### src/rtl/mcycle_ctrl.sv
// ---------------------------------------------------------------------------
// | Module   : mcycle_ctrl                                                   |
// | Function : multi-cycle RISC-V control FSM with bus timeout and instret   |
// | Revision : 1.0  initial release                                          |
// ---------------------------------------------------------------------------
`default_nettype none
`timescale 1ns/1ps

module mcycle_ctrl #(
  parameter int TIMEOUT = 16,
  parameter int CNT_W   = 32,
  parameter int EN_JUMP = 1
) (
  input  logic             clk,
  input  logic             rst_n,
  output logic             imem_req,
  input  logic             imem_ack,
  input  logic [31:0]      imem_rdata,
  output logic             dmem_req,
  input  logic             dmem_ack,
  output logic             ir_we,
  output logic             pc_we,
  output logic             branch,
  output logic             jump,
  output logic             mem_read,
  output logic             mem_write,
  output logic             mem2reg,
  output logic             alu_src,
  output logic             reg_write,
  output logic [2:0]       aluop,
  output logic [2:0]       state,
  output logic             illegal_op,
  output logic             bus_err,
  output logic [CNT_W-1:0] instret
);

  typedef enum logic [2:0] {
    S_FETCH  = 3'd0,
    S_DECODE = 3'd1,
    S_EXEC   = 3'd2,
    S_MEM    = 3'd3,
    S_WB     = 3'd4,
    S_TRAP   = 3'd5
  } state_t;

  localparam logic [6:0] c_OP_R     = 7'b0110011;
  localparam logic [6:0] c_OP_I     = 7'b0010011;
  localparam logic [6:0] c_OP_LOAD  = 7'b0000011;
  localparam logic [6:0] c_OP_STORE = 7'b0100011;
  localparam logic [6:0] c_OP_BR    = 7'b1100011;
  localparam logic [6:0] c_OP_LUI   = 7'b0110111;
  localparam logic [6:0] c_OP_AUIPC = 7'b0010111;
  localparam logic [6:0] c_OP_JAL   = 7'b1101111;
  localparam logic [6:0] c_OP_JALR  = 7'b1100111;

  localparam int              c_TW   = (TIMEOUT > 1) ? $clog2(TIMEOUT) : 1;
  localparam logic [c_TW-1:0] c_TLIM = c_TW'((TIMEOUT > 0) ? TIMEOUT - 1 : 0);

  state_t           r_state;
  state_t           w_state_nxt;
  logic [6:0]       r_opcode;
  logic [c_TW-1:0]  r_tcnt;
  logic [c_TW-1:0]  w_tcnt_nxt;
  logic [CNT_W-1:0] r_instret;
  logic             r_cause_bus;

  logic       w_legal, w_is_br, w_is_jmp, w_is_ld, w_is_st;
  logic [2:0] w_aluop;
  logic       w_asrc, w_m2r;
  logic       w_tmo, w_ir_load, w_retire, w_cause_set, w_cause_bus;
  logic       w_unused_rdata;

  assign w_unused_rdata = ^imem_rdata[31:7];
  assign w_tmo          = (TIMEOUT != 0) && (r_tcnt == c_TLIM);
  assign state          = r_state;
  assign instret        = r_instret;

  // Opcode classification; illegal opcodes leave every datapath control at 0.
  always_comb begin
    w_legal  = 1'b1;
    w_is_br  = 1'b0;
    w_is_jmp = 1'b0;
    w_is_ld  = 1'b0;
    w_is_st  = 1'b0;
    w_aluop  = 3'b000;
    w_asrc   = 1'b0;
    w_m2r    = 1'b0;
    case (r_opcode)
      c_OP_R:     w_aluop = 3'b010;
      c_OP_I:     begin w_aluop = 3'b011; w_asrc = 1'b1; end
      c_OP_LOAD:  begin w_is_ld = 1'b1; w_asrc = 1'b1; w_m2r = 1'b1; end
      c_OP_STORE: begin w_is_st = 1'b1; w_asrc = 1'b1; end
      c_OP_BR:    begin w_aluop = 3'b001; w_is_br = 1'b1; end
      c_OP_LUI:   begin w_aluop = 3'b100; w_asrc = 1'b1; end
      c_OP_AUIPC: begin w_aluop = 3'b101; w_asrc = 1'b1; end
      c_OP_JAL: begin
        if (EN_JUMP != 0) w_is_jmp = 1'b1;
        else              w_legal  = 1'b0;
      end
      c_OP_JALR: begin
        if (EN_JUMP != 0) begin w_is_jmp = 1'b1; w_asrc = 1'b1; end
        else              w_legal  = 1'b0;
      end
      default: w_legal = 1'b0;
    endcase
  end

  // Next state and outputs; everything stays 0 while reset is held.
  always_comb begin
    w_state_nxt = r_state;
    w_tcnt_nxt  = '0;
    w_ir_load   = 1'b0;
    w_retire    = 1'b0;
    w_cause_set = 1'b0;
    w_cause_bus = 1'b0;
    imem_req    = 1'b0;
    dmem_req    = 1'b0;
    ir_we       = 1'b0;
    pc_we       = 1'b0;
    branch      = 1'b0;
    jump        = 1'b0;
    mem_read    = 1'b0;
    mem_write   = 1'b0;
    mem2reg     = 1'b0;
    alu_src     = 1'b0;
    reg_write   = 1'b0;
    aluop       = 3'b000;
    illegal_op  = 1'b0;
    bus_err     = 1'b0;
    if (rst_n) begin
      if (r_state inside {S_DECODE, S_EXEC, S_MEM, S_WB}) begin
        aluop   = w_aluop;
        alu_src = w_asrc;
        mem2reg = w_m2r;
      end
      case (r_state)
        S_FETCH: begin
          imem_req = 1'b1;
          if (imem_ack) begin
            ir_we       = 1'b1;
            pc_we       = 1'b1;
            w_ir_load   = 1'b1;
            w_state_nxt = S_DECODE;
          end else if (w_tmo) begin
            w_state_nxt = S_TRAP;
            w_cause_set = 1'b1;
            w_cause_bus = 1'b1;
          end else begin
            w_tcnt_nxt = r_tcnt + c_TW'(1);
          end
        end
        S_DECODE: begin
          if (w_legal) begin
            w_state_nxt = S_EXEC;
          end else begin
            w_state_nxt = S_TRAP;
            w_cause_set = 1'b1;
          end
        end
        S_EXEC: begin
          if (w_is_br) begin
            branch      = 1'b1;
            w_retire    = 1'b1;
            w_state_nxt = S_FETCH;
          end else if (w_is_jmp) begin
            jump        = 1'b1;
            w_state_nxt = S_WB;
          end else if (w_is_ld || w_is_st) begin
            w_state_nxt = S_MEM;
          end else begin
            w_state_nxt = S_WB;
          end
        end
        S_MEM: begin
          dmem_req  = 1'b1;
          mem_read  = w_is_ld;
          mem_write = w_is_st;
          if (dmem_ack) begin
            w_retire    = w_is_st;
            w_state_nxt = w_is_ld ? S_WB : S_FETCH;
          end else if (w_tmo) begin
            w_state_nxt = S_TRAP;
            w_cause_set = 1'b1;
            w_cause_bus = 1'b1;
          end else begin
            w_tcnt_nxt = r_tcnt + c_TW'(1);
          end
        end
        S_WB: begin
          reg_write   = 1'b1;
          w_retire    = 1'b1;
          w_state_nxt = S_FETCH;
        end
        S_TRAP: begin
          pc_we       = 1'b1;
          illegal_op  = ~r_cause_bus;
          bus_err     = r_cause_bus;
          w_state_nxt = S_FETCH;
        end
        default: w_state_nxt = S_FETCH;
      endcase
    end
  end

  always_ff @(posedge clk) begin
    if (!rst_n) begin
      r_state     <= S_FETCH;
      r_opcode    <= 7'd0;
      r_tcnt      <= '0;
      r_instret   <= '0;
      r_cause_bus <= 1'b0;
    end else begin
      r_state <= w_state_nxt;
      r_tcnt  <= w_tcnt_nxt;
      if (w_ir_load)   r_opcode    <= imem_rdata[6:0];
      if (w_retire)    r_instret   <= r_instret + CNT_W'(1);
      if (w_cause_set) r_cause_bus <= w_cause_bus;
    end
  end

endmodule

`default_nettype wire

### config.mk
export PLATFORM = ihp-sg13g2
export DESIGN_NAME = mcycle_ctrl
export DESIGN_NICKNAME = d
export VERILOG_FILES = /design/src/rtl/mcycle_ctrl.sv
export SDC_FILE = /design/constraint.sdc
export NUM_CORES = 1
export LEC_CHECK = 0
export BUFFER_PORTS_ARGS = -buffer_cell sg13g2_buf_1
export CAP_MARGIN = 15
export CORE_MARGIN = 25
export CORE_UTILIZATION = 40
export CTS_CLUSTER_SIZE = 5
export DETAILED_ROUTE_END_ITERATION = 16
export HOLD_SLACK_MARGIN = 0.03
export PLACE_DENSITY_LB_ADDON = 0.3
export SLEW_MARGIN = 5
export SYNTH_ARGS = -nofsm -noshare
export SYNTH_HDL_FRONTEND = slang
export SYNTH_SLANG_ARGS = --single-unit
### constraint.sdc
create_clock -name clk -period 2.2 [get_ports clk]
set_clock_uncertainty 0.1 [all_clocks]
set_input_delay 0.55 -clock clk [delete_from_list [all_inputs] [get_ports clk]]
set_output_delay 0.55 -clock clk [all_outputs]
set_load 0.01 [all_outputs]
### ihp-sg13g2_excerpts/config.mk
# Some lines of ihp-sg13g2/config.mk
# A value set with ?= is a default, which the design's own settings replace.
export DONT_USE_CELLS += \
sg13g2_lgcp_1 \
sg13g2_sighold \
sg13g2_slgcp_1 \
sg13g2_dfrbp_2
export IO_PLACER_V ?= Metal2
export IO_PLACER_H ?= Metal3
export MIN_ROUTING_LAYER    ?= Metal2
export MAX_ROUTING_LAYER    ?= Metal5
### ihp-sg13g2_excerpts/tech.lef
# Some lines of ihp-sg13g2/lef/sg13g2_tech.lef
LAYER Metal2
  TYPE ROUTING ;
  DIRECTION VERTICAL ;
  PITCH 0.48 ;
  WIDTH 0.20 ;
END Metal2
LAYER Metal3
  TYPE ROUTING ;
  DIRECTION HORIZONTAL ;
  PITCH 0.42 ;
  WIDTH 0.20 ;
END Metal3
LAYER Metal4
  TYPE ROUTING ;
  DIRECTION VERTICAL ;
  PITCH 0.48 ;
  WIDTH 0.20 ;
END Metal4
LAYER Metal5
  TYPE ROUTING ;
  DIRECTION HORIZONTAL ;
  PITCH 0.42 ;
  WIDTH 0.20 ;
END Metal5
# Some lines of ihp-sg13g2/lef/sg13g2_stdcell.lef
SITE CoreSite
  CLASS CORE ;
  SIZE 0.48 BY 3.78 ;
END CoreSite
### ihp-sg13g2_excerpts/setRC.tcl
# Some lines of ihp-sg13g2/setRC.tcl
# kohm/um and pF/um, for estimates until the routed wires are extracted.
set_layer_rc -layer Metal2 -resistance 2.53519E-03 -capacitance 1.69121E-04
set_layer_rc -layer Metal3 -resistance 1.54329E-03 -capacitance 1.82832E-04
set_layer_rc -layer Metal4 -resistance 6.31424E-04 -capacitance 1.66454E-04
set_layer_rc -layer Metal5 -resistance 6.84051E-04 -capacitance 8.57431E-05
set_wire_rc -signal -resistance 2.07259E-03 -capacitance 1.73072E-04
set_wire_rc -clock -resistance 2.48603E-03 -capacitance 1.44812E-04
### ihp-sg13g2_excerpts/cells.lib
/* Excerpt of the cell library that the flow read, with its values unchanged. It holds, for a
   selection of cell families, the type with the most total area after synthesis of the first run.
   Some cells of the worst setup path after synthesis of the first run are included. Delay tables
   are given for some arcs of that path, cut to the rows and columns near its slews and loads.
   Further tables are examples, with their first few index points only. Other cells, attributes and
   tables are omitted. */
/* ihp-sg13g2/lib/sg13g2_stdcell_typ_1p20V_25C.lib */
library (sg13g2_stdcell_typ_1p20V_25C) {
  delay_model : table_lookup;
  capacitive_load_unit (1,pf);
  leakage_power_unit : "1pW";
  time_unit : "1ns";
  voltage_unit : "1V";
  nom_temperature : 25;
  nom_voltage : 1.2;
  operating_conditions (sg13g2_stdcell_typ_1p20V_25C) {
    process : 1;
    temperature : 25;
    voltage : 1.2;
  }
  power_lut_template (POWER_7x7ds1) {
    variable_1 : input_transition_time;
    variable_2 : total_output_net_capacitance;
  }
  lu_table_template (TIMING_DELAY_7x7ds1) {
    variable_1 : input_net_transition;
    variable_2 : total_output_net_capacitance;
  }
  power_lut_template (passive_POWER_7x1ds1) {
    variable_1 : input_transition_time;
  }
  cell (sg13g2_and2_1) {
    area : 9.072;
    cell_leakage_power : 137.61;
    pin (X) {
      direction : "output";
      function : "(A*B)";
      max_capacitance : 0.3;
    }
    pin (A) {
      direction : "input";
      capacitance : 0.00254256;
    }
    pin (B) {
      direction : "input";
      capacitance : 0.00253612;
    }
  }
  cell (sg13g2_buf_8) {
    area : 23.5872;
    pin (X) {
      direction : "output";
      function : "A";
      max_capacitance : 2.4;
      timing () {
        related_pin : "A";
        timing_sense : positive_unate;
        timing_type : combinational;
        cell_rise (TIMING_DELAY_7x7ds1) {
          index_1 ("0.0186, 0.0966, 0.174");
          index_2 ("0.001, 0.1872");
          values ( \
            "0.0558704, 0.128711", \
            "0.0936785, 0.167695", \
            "0.118276, 0.194256" \
          );
        }
      }
    }
    pin (A) {
      direction : "input";
      capacitance : 0.00856578;
    }
  }
  cell (sg13g2_dfrbpq_1) {
    area : 48.9888;
    cell_leakage_power : 510.516;
    pin (Q) {
      direction : "output";
      function : "IQ";
      max_capacitance : 0.3;
    }
    pin (CLK) {
      direction : "input";
      capacitance : 0.00276968;
      internal_power () {
        rise_power (passive_POWER_7x1ds1) {
          index_1 ("0.0186, 0.0966, 0.174");
          values ( \
            "0.0110468, 0.0106605, 0.0106869" \
          );
        }
      }
    }
    pin (D) {
      direction : "input";
      capacitance : 0.00141962;
    }
    pin (RESET_B) {
      direction : "input";
      capacitance : 0.00508666;
    }
    ff (IQ,IQN) {
      clear : "RESET_B'";
      clocked_on : "CLK";
      next_state : "D";
    }
  }
  cell (sg13g2_mux2_1) {
    area : 18.144;
    cell_leakage_power : 246.339;
    pin (X) {
      direction : "output";
      function : "(!S*A0)+(S*A1)";
      max_capacitance : 0.3;
      internal_power () {
        related_pin : "S";
        rise_power (POWER_7x7ds1) {
          index_1 ("0.0186, 0.0966, 0.174");
          index_2 ("0.001, 0.0234, 0.039");
          values ( \
            "0.00907677, 0.00945737, 0.00948487", \
            "0.00898543, 0.00934673, 0.00940513", \
            "0.00895423, 0.00924473, 0.00930633" \
          );
        }
      }
    }
    pin (A0) {
      direction : "input";
      capacitance : 0.00278055;
    }
    pin (A1) {
      direction : "input";
      capacitance : 0.00288461;
    }
    pin (S) {
      direction : "input";
      capacitance : 0.00505031;
    }
  }
  cell (sg13g2_nand4_1) {
    area : 10.8864;
    pin (Y) {
      direction : "output";
      function : "!(A*B*C*D)";
      max_capacitance : 0.3;
      timing () {
        related_pin : "C";
        timing_sense : negative_unate;
        timing_type : combinational;
        cell_fall (TIMING_DELAY_7x7ds1) {
          index_1 ("0.0186, 0.0966, 0.174");
          index_2 ("0.001, 0.0234");
          values ( \
            "0.0791897, 0.257114", \
            "0.10484, 0.287102", \
            "0.122763, 0.31317" \
          );
        }
      }
    }
    pin (A) {
      direction : "input";
      capacitance : 0.00287103;
    }
    pin (B) {
      direction : "input";
      capacitance : 0.00301034;
    }
    pin (C) {
      direction : "input";
      capacitance : 0.00302907;
    }
    pin (D) {
      direction : "input";
      capacitance : 0.00299934;
    }
  }
  cell (sg13g2_nor2_1) {
    area : 7.2576;
    cell_leakage_power : 82.9235;
    pin (Y) {
      direction : "output";
      function : "!(A+B)";
      max_capacitance : 0.3;
    }
    pin (A) {
      direction : "input";
      capacitance : 0.00304068;
    }
    pin (B) {
      direction : "input";
      capacitance : 0.00291906;
    }
  }
  cell (sg13g2_nor2b_2) {
    area : 12.7008;
    pin (Y) {
      direction : "output";
      function : "!(A+!B_N)";
      max_capacitance : 0.6;
      timing () {
        related_pin : "B_N";
        timing_sense : positive_unate;
        timing_type : combinational;
        cell_rise (TIMING_DELAY_7x7ds1) {
          index_1 ("0.0186, 0.0966");
          index_2 ("0.001, 0.0468");
          values ( \
            "0.0785573, 0.213982", \
            "0.116584, 0.252127" \
          );
        }
      }
    }
    pin (A) {
      direction : "input";
      capacitance : 0.00567165;
    }
    pin (B_N) {
      direction : "input";
      capacitance : 0.00268047;
    }
  }
  cell (sg13g2_nor3_1) {
    area : 9.072;
    pin (Y) {
      direction : "output";
      function : "!(A+B+C)";
      max_capacitance : 0.3;
      timing () {
        related_pin : "B";
        timing_sense : negative_unate;
        timing_type : combinational;
        cell_rise (TIMING_DELAY_7x7ds1) {
          index_1 ("0.174, 0.3294, 0.6408");
          index_2 ("0.001, 0.0234");
          values ( \
            "0.112423, 0.325133", \
            "0.133441, 0.375226", \
            "0.161297, 0.45986" \
          );
        }
      }
    }
    pin (A) {
      direction : "input";
      capacitance : 0.00301098;
    }
    pin (B) {
      direction : "input";
      capacitance : 0.00302226;
    }
    pin (C) {
      direction : "input";
      capacitance : 0.00289876;
    }
  }
}
## Word-level counts from Yosys, hierarchy flattened

Index checks and enable logic that the tools add are counted.

| cells by class | value |
|---|---|
| bitwise logic cells | 1 |
| $mul | 0 |
| muxes and demuxes | 62 |
| div/mod/pow operators | 0 |
| $add $sub $neg | 2 |
| shift operators | 0 |
| equal/unequal tests | 15 |
| magnitude comparators | 0 |
| reductions and logical operators | 6 |

Operator list:

| kind | count |
|---|---|
| 1-bit two-way mux | 42 |
| 32-bit by 1-bit adder with 32-bit output (second input constant) | 1 |
| 3-bit two-way mux | 10 |
| 7-bit by 6-bit == test with 1-bit output (second input constant) | 3 |
| 7-bit == test (second input constant) | 3 |
| 3-bit case mux with 5 select lines | 1 |
| 7-bit by 5-bit == test with 1-bit output (second input constant) | 2 |
| 4-bit two-way mux | 3 |
| 3-bit case mux with 4 select lines | 1 |
| 9-bit OR reduction | 1 |
| 4-bit case mux with 2 select lines | 1 |
| 7-bit by 2-bit == test with 1-bit output (second input constant) | 1 |
| 3-bit by 2-bit == test with 1-bit output (second input constant) | 2 |
| 3-bit == test (second input constant) | 2 |
| 1-bit case mux with 3 select lines | 2 |
| 6-bit OR reduction | 1 |
| 4-bit by 1-bit adder with 4-bit output (second input constant) | 1 |
| 4-bit == test (second input constant) | 1 |
| 1-bit case mux with 2 select lines | 2 |
| 4-bit nonzero test | 1 |
| 3-bit by 1-bit == test with 1-bit output (second input constant) | 1 |
| 3-bit logical NOT | 1 |
| 2-bit OR reduction | 1 |
| 1-bit logical OR | 1 |
| 1-bit NOT | 1 |

| word-level totals | value |
|---|---|
| input bits | 36 |
| bits in writable memories | 0 |
| logic and storage cells | 91 |
| register bits after elaboration | 47 |
| memories | 0 |
| latch bits | 0 |
| output and inout port bits | 51 |
| ROM bits | 0 |

## Longest topological paths before layout

Gate-level depths: netlist of the first run.

| logic depth | value |
|---|---|
| depth in word-level cells | 7 |
| depth in mapped cells | 8 |
| mapped depth without buffers | 6 |

## Worst setup path before layout of the first run

Ideal clock, no wire load.

| timing | value |
|---|---|
| path type | input to output |
| from | in rst_n |
| to | out jump |
| buffers on the path | 1 |
| required time | 1.550 ns |
| slack | 0.440 ns |
| stages | 4 |
| data arrival time | 1.110 ns |
| cells stage by stage | buf_8 nor2b_2 nand4_1 nor3_1 |

| between the ends | value |
|---|---|
| longest elaborated chain between the ends | 1 |

RTL lines:

| what | line | source |
|---|---|---|
| start, declared | 15 | `input logic rst_n,` |
| 1-bit two-way mux | 130 | `if (rst_n) begin` |
| end, declared | 24 | `output logic jump,` |

No other way between the ends.

## Worst setup path in the final report of the first run

| timing | value |
|---|---|
| from | in rst_n |
| to | out branch |

| between the ends | value |
|---|---|
| longest elaborated chain between the ends | 1 |

RTL lines:

| what | line | source |
|---|---|---|
| 1-bit two-way mux | 130 |  |
| end, declared | 23 | `output logic branch,` |

No other way between the ends.

## Cells and area after synthesis of the first run, for the excerpt's cell types

Cells by type:

| library cell | count | area of all instances (sq um) |
|---|---|---|
| dfrbpq_1 | 47 | 2302.5 |
| mux2_1 | 38 | 689.5 |
| nor2_1 | 52 | 377.4 |
| and2_1 | 37 | 335.7 |
| nor3_1 | 19 | 172.4 |
| nand4_1 | 10 | 108.9 |
| buf_8 | 3 | 70.8 |
| nor2b_2 | 1 | 12.7 |
| other types (28) | 147 | 1422.4 |
| total | 354 | 5492.1 |

## Worst setup path after synthesis of the first run, arc by arc

Ideal clock, no wire load.

| start of the path | value |
|---|---|
| path type | input to output |
| input arrival | 0.5500 ns |

Arc by arc:

| library cell | timing arc | edge in and out | slew at the input (ns) | fanout | output load (pF) | arc delay (ns) | output arrival (ns) |
|---|---|---|---|---|---|---|---|
| buf_8 | A to X | rise to rise | 0.0000 | 10 | 0.0267 | 0.0569 | 0.6069 |
| nor2b_2 | B_N to Y | rise to rise | 0.0259 | 3 | 0.0086 | 0.1046 | 0.7115 |
| nand4_1 | C to Y | rise to fall | 0.0548 | 5 | 0.0142 | 0.1971 | 0.9086 |
| nor3_1 | B to Y | fall to rise | 0.1910 | 1 | 0.0100 | 0.2015 | 1.1101 |

| at the end point | value |
|---|---|
| data arrival time | 1.1101 ns |
| required time | 1.5500 ns |
| slack | 0.4399 ns |

==> run metrics, run 1 <==
die outline area 27,900 sq um; synthesized cell area 5490 sq um; data arrival time at the worst-slack endpoint 1330 ps; cell depth of the worst hold path 1; number of routed nets with antenna violations 0; CORE AREA approximately 13,000 sq um; Bufs on Longest Clock Path 2; average cell area after synthesis approximately 16 sq um; Overall Global Routing Usage under 10%; maximum achievable frequency ~500 MHz; worst IR drop on VDD between 2 and 2.5 mV; maximum capacitance violations 0; setup slack of the most critical reg-to-reg path about 500 ps; clock-pin slew on the worst setup and hold paths roughly 50 ps; Post-CTS Setup Repair Bufs 0; first-pass GRT wire length approximately 17 mm; initial cell density of the core 41.5%; signed area change from the synthesized netlist to the final layout 16.4%; endpoint of the worst-slack reg-to-reg timing path instret[25]$_SDFFE_PN0P_; endpoints failing hold 0; setup repair after global routing missed its margin false; mean routed wirelength per cell approximately 23 um; final-layout setup total negative slack 0 ps; CTS root buf sg13g2_buf_4; Net Sw Frac between 20 and 25%; worst hold-check path type reg2reg; TritonCTS Buffers 9; clock latency at the later pin of the worst-skew pair 230 ps; post-detailed-route DRC marker count 0; routed wire length roughly 11 mm; CTS tree built; outcome finished clean; DIE WIDTH approximately 170 um; I/O pin count slightly below 90; sequential group share of total power around 67%; number of levels in the clock H-tree 3; initial drt markers 207; largest net degree at the start of global routing 9; Total Power around 1800 uW; number of antenna repair diodes 0; switching power roughly 370 uW; fraction of final layout cells with drive strength greater than 1 around 5.2%; routability cong. about 0.52; grt total ovfl 0; tapcells inserted 0; Port-buffer cells 61; via count of the first global-routing pass ~2,700; clock network fraction of total power between 10% and 20%; max-fanout violation count 0; critical path required time around 1600 ps; internal power contribution approximately 1500 uW; portion of the post-synthesis area used by sequential elements a little over two fifths; sort of element at the end of the critical path output pin; max-slew violations 0; total number of yosys warnings 1; die outline height approximately 170 um; combinational share of power ~15%; minimum clock period roughly 2000 ps; startpoint of the tightest hold check path r_tcnt[0]$_SDFF_PN0_; number of nets at the end of the flow 514; classification of the worst setup path in2out; flop and latch count out of synthesis 47; hold buffer count at CTS 0; cells after synthesis roughly 350; via-per-instance ratio roughly 5.6; Final HPWL DP roughly 8.7 mm; Least-Margin Pin Slew about 500 ps; Setup violations, final 0; CTS Sinks 47; count of vias placed by the detailed router 2,666; power density over the cells between 200 and 300 nW/um^2; Max transition margin between 70% and 80%; number of gates resized after cts 0; sink of the worst hold path r_tcnt[0]$_SDFF_PN0_; CP Max Fanout 7; Leak Pwr around 0.44 uW; row count 30; number of detailed-route iterations in the first pass 4; final cycle utilization of the critical path between 80% and 90%; Synth cell types 36; worst reg2reg startpoint instret[6]$_SDFFE_PN0P_; worst r2r path cells 6; crit path launch type input pin; initial antenna violation count 0
[layout make-up]
class / instances / area (sq um)
tie: 47 / 341
clock buffer: 9 / 131
sequential: 47 / 2300
inverter: 18 / 99.8
multi-input combinational: 268 / 2870
clock inverter: 1 / 5.44
fill: 826 / 6830
timing repair buffer: 87 / 644
[per-layer routing]
metal,vias to the layer above,routed length (um),GRT usage (%)
Metal1,1455,-,-
Metal2,1156,5630,13.6
Metal3,55,4940,8.50
Metal4,0,328,0
Metal5,-,0,0
[how the worst max path moves through the flow]
stage,to,slack (ps),from,cells past startpoint
after floorplan,jump,440,rst_n,4
after global placement,branch,230,rst_n,6
after detailed placement,instret[29]$_SDFFE_PN0P_,230,rst_n,8
after CTS,branch,240,rst_n,6
after global routing,branch,160,rst_n,6
final,branch,220,rst_n,6
[cells by family after synthesis]
logic type             after synthesis  share of synthesized area (%)
flip-flops                          47                           41.9
AO/OA/AOI/OAI                       33                           5.94
AND/OR/NAND/NOR                    193                           32.7
XOR/XNOR                             4                           1.06
multiplexers                        38                           12.6
buffers and inverters               38                           5.68
other                                1                          0.132
[power groups by stage]
stage,registers (uW),clock network (uW),logic (uW)
after detailed placement,1250,0,270
after floorplan,1240,0,223
after global placement,1250,0,267
after global routing,1240,389,305
after CTS,1230,359,272
final,1230,341,272
[critical path, cell delays in order]
cell	delay (ps)
sg13g2_buf_1	120
sg13g2_nor2b_2	160
sg13g2_nand4_1	150
sg13g2_buf_1	130
sg13g2_nor2_1	100
sg13g2_buf_1	120
[metrics by stage]
stage	utilization, %	instances	setup slack [ps]	cell area [sq um]	hold WS (ps)
global placement	47.3	467	233	6260	190
detailed placement	47.3	467	228	6260	194
finish	48.3	477	221	6390	205
CTS	48.3	477	239	6390	209
global route	48.3	477	159	6390	234
floorplan	-	400	440	5830	169
[cells in the final DEF (no fill, tap or decap), drive strengths merged, types with 6 or more instances in the layout]
cell,instances
nor2,53
nand4,10
nand2b,6
mux2,38
o21ai,7
and2,37
dfrbpq,47
nand3,13
inv,19
nor3,20
nand2,23
tiehi,47
a21oi,18
nor4,10
buf,96
[synthesized netlist by cell type (all sizes together)]
cell,count,area share (%)
a21o,3,0.69
a21oi,18,3.0
a221oi,2,0.53
a22oi,3,0.59
and2,37,6.1
and3,4,0.93
and4,3,0.79
buf,20,3.9
dfrbpq,47,42
inv,18,1.8
mux2,38,13
nand2,23,3.0
nand2b,6,0.99
nand3,13,2.1
nand3b,2,0.46
nand4,10,2.0
nor2,53,7.1
nor2b,5,0.89
nor3,20,3.4
nor4,10,3.4
o21ai,7,1.2
or2,3,0.50
or3,2,0.46
or4,2,0.53
tiehi,1,0.13
xnor2,3,0.79
xor2,1,0.26
[state kept, by name, indices dropped and copies added, names as in the netlist]
| register | flops |
|---|---|
| state | 3 |
| r_tcnt | 4 |
| r_cause_bus | 1 |
| instret | 32 |
| r_opcode | 7 |
No activity file was read; power rests on OpenSTA's default activity.
==> run 2: changes to the inputs <==
- CORE_UTILIZATION: 40 -> 34
- REMOVE_ABC_BUFFERS: default -> 1
==> run metrics, run 2 (synthesis results as in run 1) <==
most common cell after layout, fill and taps aside sg13g2_buf_1; Least-Margin Pin Slew 271 ps (-242 ps); die outline height 177 um (+5.9%); max-fanout violation count 0 (unchanged); worst hold-check path type reg2reg; Final HPWL DP 8.63 mm (-0.86%); fraction of final layout cells with drive strength greater than 1 4.40% (-0.84 points); signed area change from the synthesized netlist to the final layout 16.2%; clock-pin slew on the worst setup and hold paths 50 ps (about the same); number of gates resized after cts 0 (unchanged); CTS tree built; endpoints failing hold 0 (unchanged); setup repair after global routing missed its margin false; TritonCTS Buffers 9 (unchanged); CTS Sinks 47 (unchanged); classification of the worst setup path in2out; Port-buffer cells 61 (unchanged); initial cell density of the core 34.9% (-6.6 points); Bufs on Longest Clock Path 2 (unchanged); max-slew violations 0 (unchanged); Max transition margin 89.2% (+9.7 points); Setup violations, final 0 (unchanged); most used cells in the layout excluding fill and tap cells sg13g2_buf_1, sg13g2_nor2_1, sg13g2_dfrbpq_1, sg13g2_tiehi, sg13g2_mux2_1; CTS root buf sg13g2_buf_4; critical path required time 1550 ps (about the same); first-pass GRT wire length 17.5 mm (+0.83%); routability cong. 0.513 (-2.1%); maximum achievable frequency 482 MHz (-4.6%); grt total ovfl 0 (unchanged); minimum clock period 2070 ps (+95.6 ps); I/O pin count 87 (unchanged); CP Max Fanout 6 (-1); Min Hold Slack 197 ps (-8.22 ps); Overall Global Routing Usage 4.86% (-0.53 points); crit path launch type input pin; sort of element at the end of the critical path output pin; setup slack of the most critical reg-to-reg path 470 ps (-30 ps); Leak Pwr 0.596 uW (+35%); via count of the first global-routing pass 2,741 (+1.8%); data arrival time at the worst-slack endpoint 1420 ps (+90 ps); final cycle utilization of the critical path 94.3% (+4.3 points); initial antenna violation count 0 (unchanged); DIE WIDTH 177 um (+5.9%); outcome finished clean; post-detailed-route DRC marker count 0 (unchanged); number of antenna repair diodes 0 (unchanged); row count 33 (+10%); count of vias placed by the detailed router 2,614 (-2.0%); number of routed nets with antenna violations 0 (unchanged); clock latency at the later pin of the worst-skew pair 230 ps (about the same); maximum capacitance violations 0 (unchanged); initial drt markers 137 (-34%); hold buffer count at CTS 0 (unchanged); tapcells inserted 0 (unchanged); routed wire length 10.8 mm (-0.61%); number of nets at the end of the flow 514 (unchanged); Post-CTS Setup Repair Bufs 0 (unchanged); worst IR drop on VDD 2.77 mV (+19%); power density over the cells 288 nW/um^2 (about the same); number of levels in the clock H-tree 3 (unchanged); largest net degree at the start of global routing 9 (unchanged); die outline area 31,400 sq um (+12%); number of flip-flops in the largest register 32 (unchanged); CORE AREA 15,700 sq um (+19%); final-layout setup total negative slack 0 ps (unchanged); mean routed wirelength per cell 22.7 um (-0.61%); via-per-instance ratio 5.48 (-2.0%); number of detailed-route iterations in the first pass 4 (unchanged)
## run 2: changes by cell type in the layout (fill, tap and decap cells not counted)
cell	previous run	this run
sg13g2_buf_4	10	9
sg13g2_buf_1	83	87
sg13g2_buf_2	3	0
## run 2: final timing paths
check,start,end,depth (start not counted)
worst max register to register,state[1]$_SDFF_PN0_,instret[28]$_SDFFE_PN0P_,7
worst min register to register,r_tcnt[0]$_SDFF_PN0_,r_tcnt[0]$_SDFF_PN0_,1
worst max-delay path,rst_n,jump,5
worst min-delay path,r_tcnt[0]$_SDFF_PN0_,r_tcnt[0]$_SDFF_PN0_,1
## run 2: area by class of cell
class | instances | area (sq um)
fillers | 1032 | 9370
multi-input cells | 268 | 2870
flip-flops and latches | 47 | 2300
repair buffers | 87 | 631
tie cells | 47 | 341
clock buffers | 9 | 131
inverters | 18 | 99.8
clock inverters | 1 | 5.44
## run 2: stage by stage
step	std cells	total power, uW	utilization, %	cell area, sq um	setup slack (ps)
final	477	1840	40.5	6380	126
after global routing	477	1940	40.5	6380	5.85
after detailed placement	467	1520	39.7	6250	31.4
after global placement	467	1510	39.7	6250	47.3
after CTS	477	1860	40.5	6380	85.3
after floorplan	380	1430	-	5610	243
## run 2: worst max-delay path, cell delays in order
cell and delay, ps:
sg13g2_buf_1 140, sg13g2_nor2b_2 170, sg13g2_nand4_1 270, sg13g2_nor3_1 170, sg13g2_buf_1 130
## run 2: layer usage
layer | up-vias | wire length (um) | global-route usage [%]
Metal5 | - | 0 | 0
Metal4 | 0 | 154 | 0
Metal3 | 24 | 4940 | 7.76
Metal2 | 1147 | 5730 | 12.2
Metal1 | 1443 | - | -
## run 2: report_power, final
part	internal [uW]	switching (uW)
combinational	115	157
clock	152	187
sequential	1200	25.3
total	1470	370
==> run 3: changes to the inputs <==
- PLACE_DENSITY_LB_ADDON: 0.3 -> default
- SKIP_CTS_REPAIR_TIMING: default -> 1
- clock period: 2.2 -> 2.7 ns (I/O delays scaled with it)
==> run metrics, run 3 (synthesis results as in run 1) <==
TritonCTS Buffers 9 (unchanged); post-detailed-route DRC marker count 0 (unchanged); wire length the detailed router placed on Metal2 5.86 mm (+2.3%); DP Area 6250 sq um (unchanged); worst hold-check path type reg2reg; final cycle utilization of the critical path roughly 87%; Bufs on Longest Clock Path 2 (unchanged); critical path required time 1920 ps (+370 ps); Largest stage delay, worst path 210 ps (-60 ps); max-fanout violation count 0 (unchanged); Finished Cell Area 6380 sq um (unchanged); CTS root buf sg13g2_buf_4; number of detailed-route iterations in the first pass 4 (unchanged); Final HPWL DP 8.90 mm (+3.0%); tapcells inserted 0 (unchanged); number of antenna repair diodes 0 (unchanged); Least-Margin Pin Slew 297 ps (+25.4 ps); most common cell after layout, fill and taps aside sg13g2_buf_1; Max transition margin 88.2% (-1.0 points); first-pass GRT wire length 17.4 mm (-0.66%); via-per-instance ratio 5.59 (+2.0%); final-layout setup total negative slack 0 ps (unchanged); I/O pin count 87 (unchanged); initial antenna violation count 0 (unchanged); crit path launch type input pin; clock latency at the later pin of the worst-skew pair 230 ps (about the same); CP Max Fanout 8 (+2); largest net degree at the start of global routing 9 (unchanged); Leak Pwr 0.601 uW (+0.80%); maximum achievable frequency around 430 MHz; Fillers 1,021 (-1.1%); cell type of the slowest stage on the worst timing path sg13g2_buf_1; max-slew violations 0 (unchanged); multi-input logic area 2870 sq um (unchanged); classification of the worst setup path in2out; signed area change from the synthesized netlist to the final layout 16.2% (unchanged); via count of the first global-routing pass 2,753 (+0.44%); number of routed nets with antenna violations 0 (unchanged); number of flip-flops in the largest register 32 (unchanged); clock-pin slew on the worst setup and hold paths 50 ps (about the same); Overall Global Routing Usage 4.89% (+0.038 points); count of vias placed by the detailed router 2,666 (+2.0%); power density over the cells 235 nW/um^2 (-18%); fraction of final layout cells with drive strength greater than 1 4.40% (unchanged); maximum capacitance violations 0 (unchanged); most used cells in the layout excluding fill and tap cells sg13g2_buf_1, sg13g2_nor2_1, sg13g2_dfrbpq_1, sg13g2_tiehi, sg13g2_mux2_1; mean routed wirelength per cell 23.1 um (+1.8%); endpoints failing hold 0 (unchanged); CTS tree built; Setup violations, final 0 (unchanged); grt total ovfl 0 (unchanged); CORE AREA 15,700 sq um (unchanged); number of nets at the end of the flow 514 (unchanged); crit-path cells buf_1 -> buf_1 -> nand2_1 -> or3_1 -> nor3_1 -> buf_1; top layer used by detailed routing Metal4; initial cell density of the core 34.9% (unchanged); minimum clock period roughly 2300 ps; number of levels in the clock H-tree 3 (unchanged); initial drt markers 139 (+1.5%); row count 33 (unchanged); Port-buffer cells 61 (unchanged); sequential cell area 2300 sq um (unchanged); routability cong. 0.520 (+1.2%); die outline height 177 um (unchanged); sort of element at the end of the critical path output pin; CTS Sinks 47 (unchanged); Metal3 wire length 5.00 mm (+1.2%); outcome finished clean; most used cell, CP sg13g2_buf_1; setup repair after global routing missed its margin false; routed wire length 11.0 mm (+1.8%); data arrival time at the worst-slack endpoint 1570 ps (+150 ps); worst IR drop on VDD 2.62 mV (-5.6%); die outline area 31,400 sq um (unchanged); Routed Metal4 length 163 um (+5.8%); DIE WIDTH 177 um (unchanged)
run 3: cell counts in the layout (fill, tap and decap cells not counted):
No cell type changed its count.
run 3: worst max-delay path: cells and delay by family:
family / cells / cell delay, ps
buffers and inverters: 3 / 460
and+or+nand+nor: 3 / 430
run 3: area by class of cell:
class / instances / share of cell area, %
Multi-Input combinational cell: 268 / 45.0
Sequential cell: 47 / 36.1
Timing Repair Buffer: 87 / 9.89
Tie cell: 47 / 5.35
Clock buffer: 9 / 2.05
Inverter: 18 / 1.56
Clock inverter: 1 / 0.0853
run 3: through the flow:
step | cells | util [%] | total power (uW) | hold WS, ps | setup WS, ps
2_1_floorplan | 380 | - | 1160 | 169 | 618
3_3_place_gp | 467 | 39.7 | 1230 | 187 | 337
3_5_place_dp | 467 | 39.7 | 1240 | 186 | 328
4_1_cts | 477 | 40.5 | 1520 | 201 | 322
5_1_grt | 477 | 40.5 | 1570 | 229 | 240
6_report | 477 | 40.5 | 1500 | 197 | 356
run 3: where the power goes:
group          internal, uW  switching (uW)  total [uW]
registers               980            19.6        1000
clock network           124             154         278
logic                  93.7             129         222
run 3: routing by layer:
layer / global-route usage [%] / vias to the layer above
Metal1: - / 1444
Metal2: 12.5 / 1173
Metal3: 7.62 / 49
Metal4: 0 / 0
Metal5: 0 / -
run 3: path summary, 6_finish.rpt:
| check | startpoint | endpoint | slack (ps) | cells past startpoint |
|---|---|---|---|---|
| worst max-delay path | rst_n | aluop[2] | 360 | 6 |
| worst min-delay path | r_tcnt[0]$_SDFF_PN0_ | r_tcnt[0]$_SDFF_PN0_ | 200 | 1 |
| worst max register to register | state[2]$_SDFF_PN0_ | instret[29]$_SDFFE_PN0P_ | 910 | 7 |
| worst min register to register | r_tcnt[0]$_SDFF_PN0_ | r_tcnt[0]$_SDFF_PN0_ | 200 | 1 |
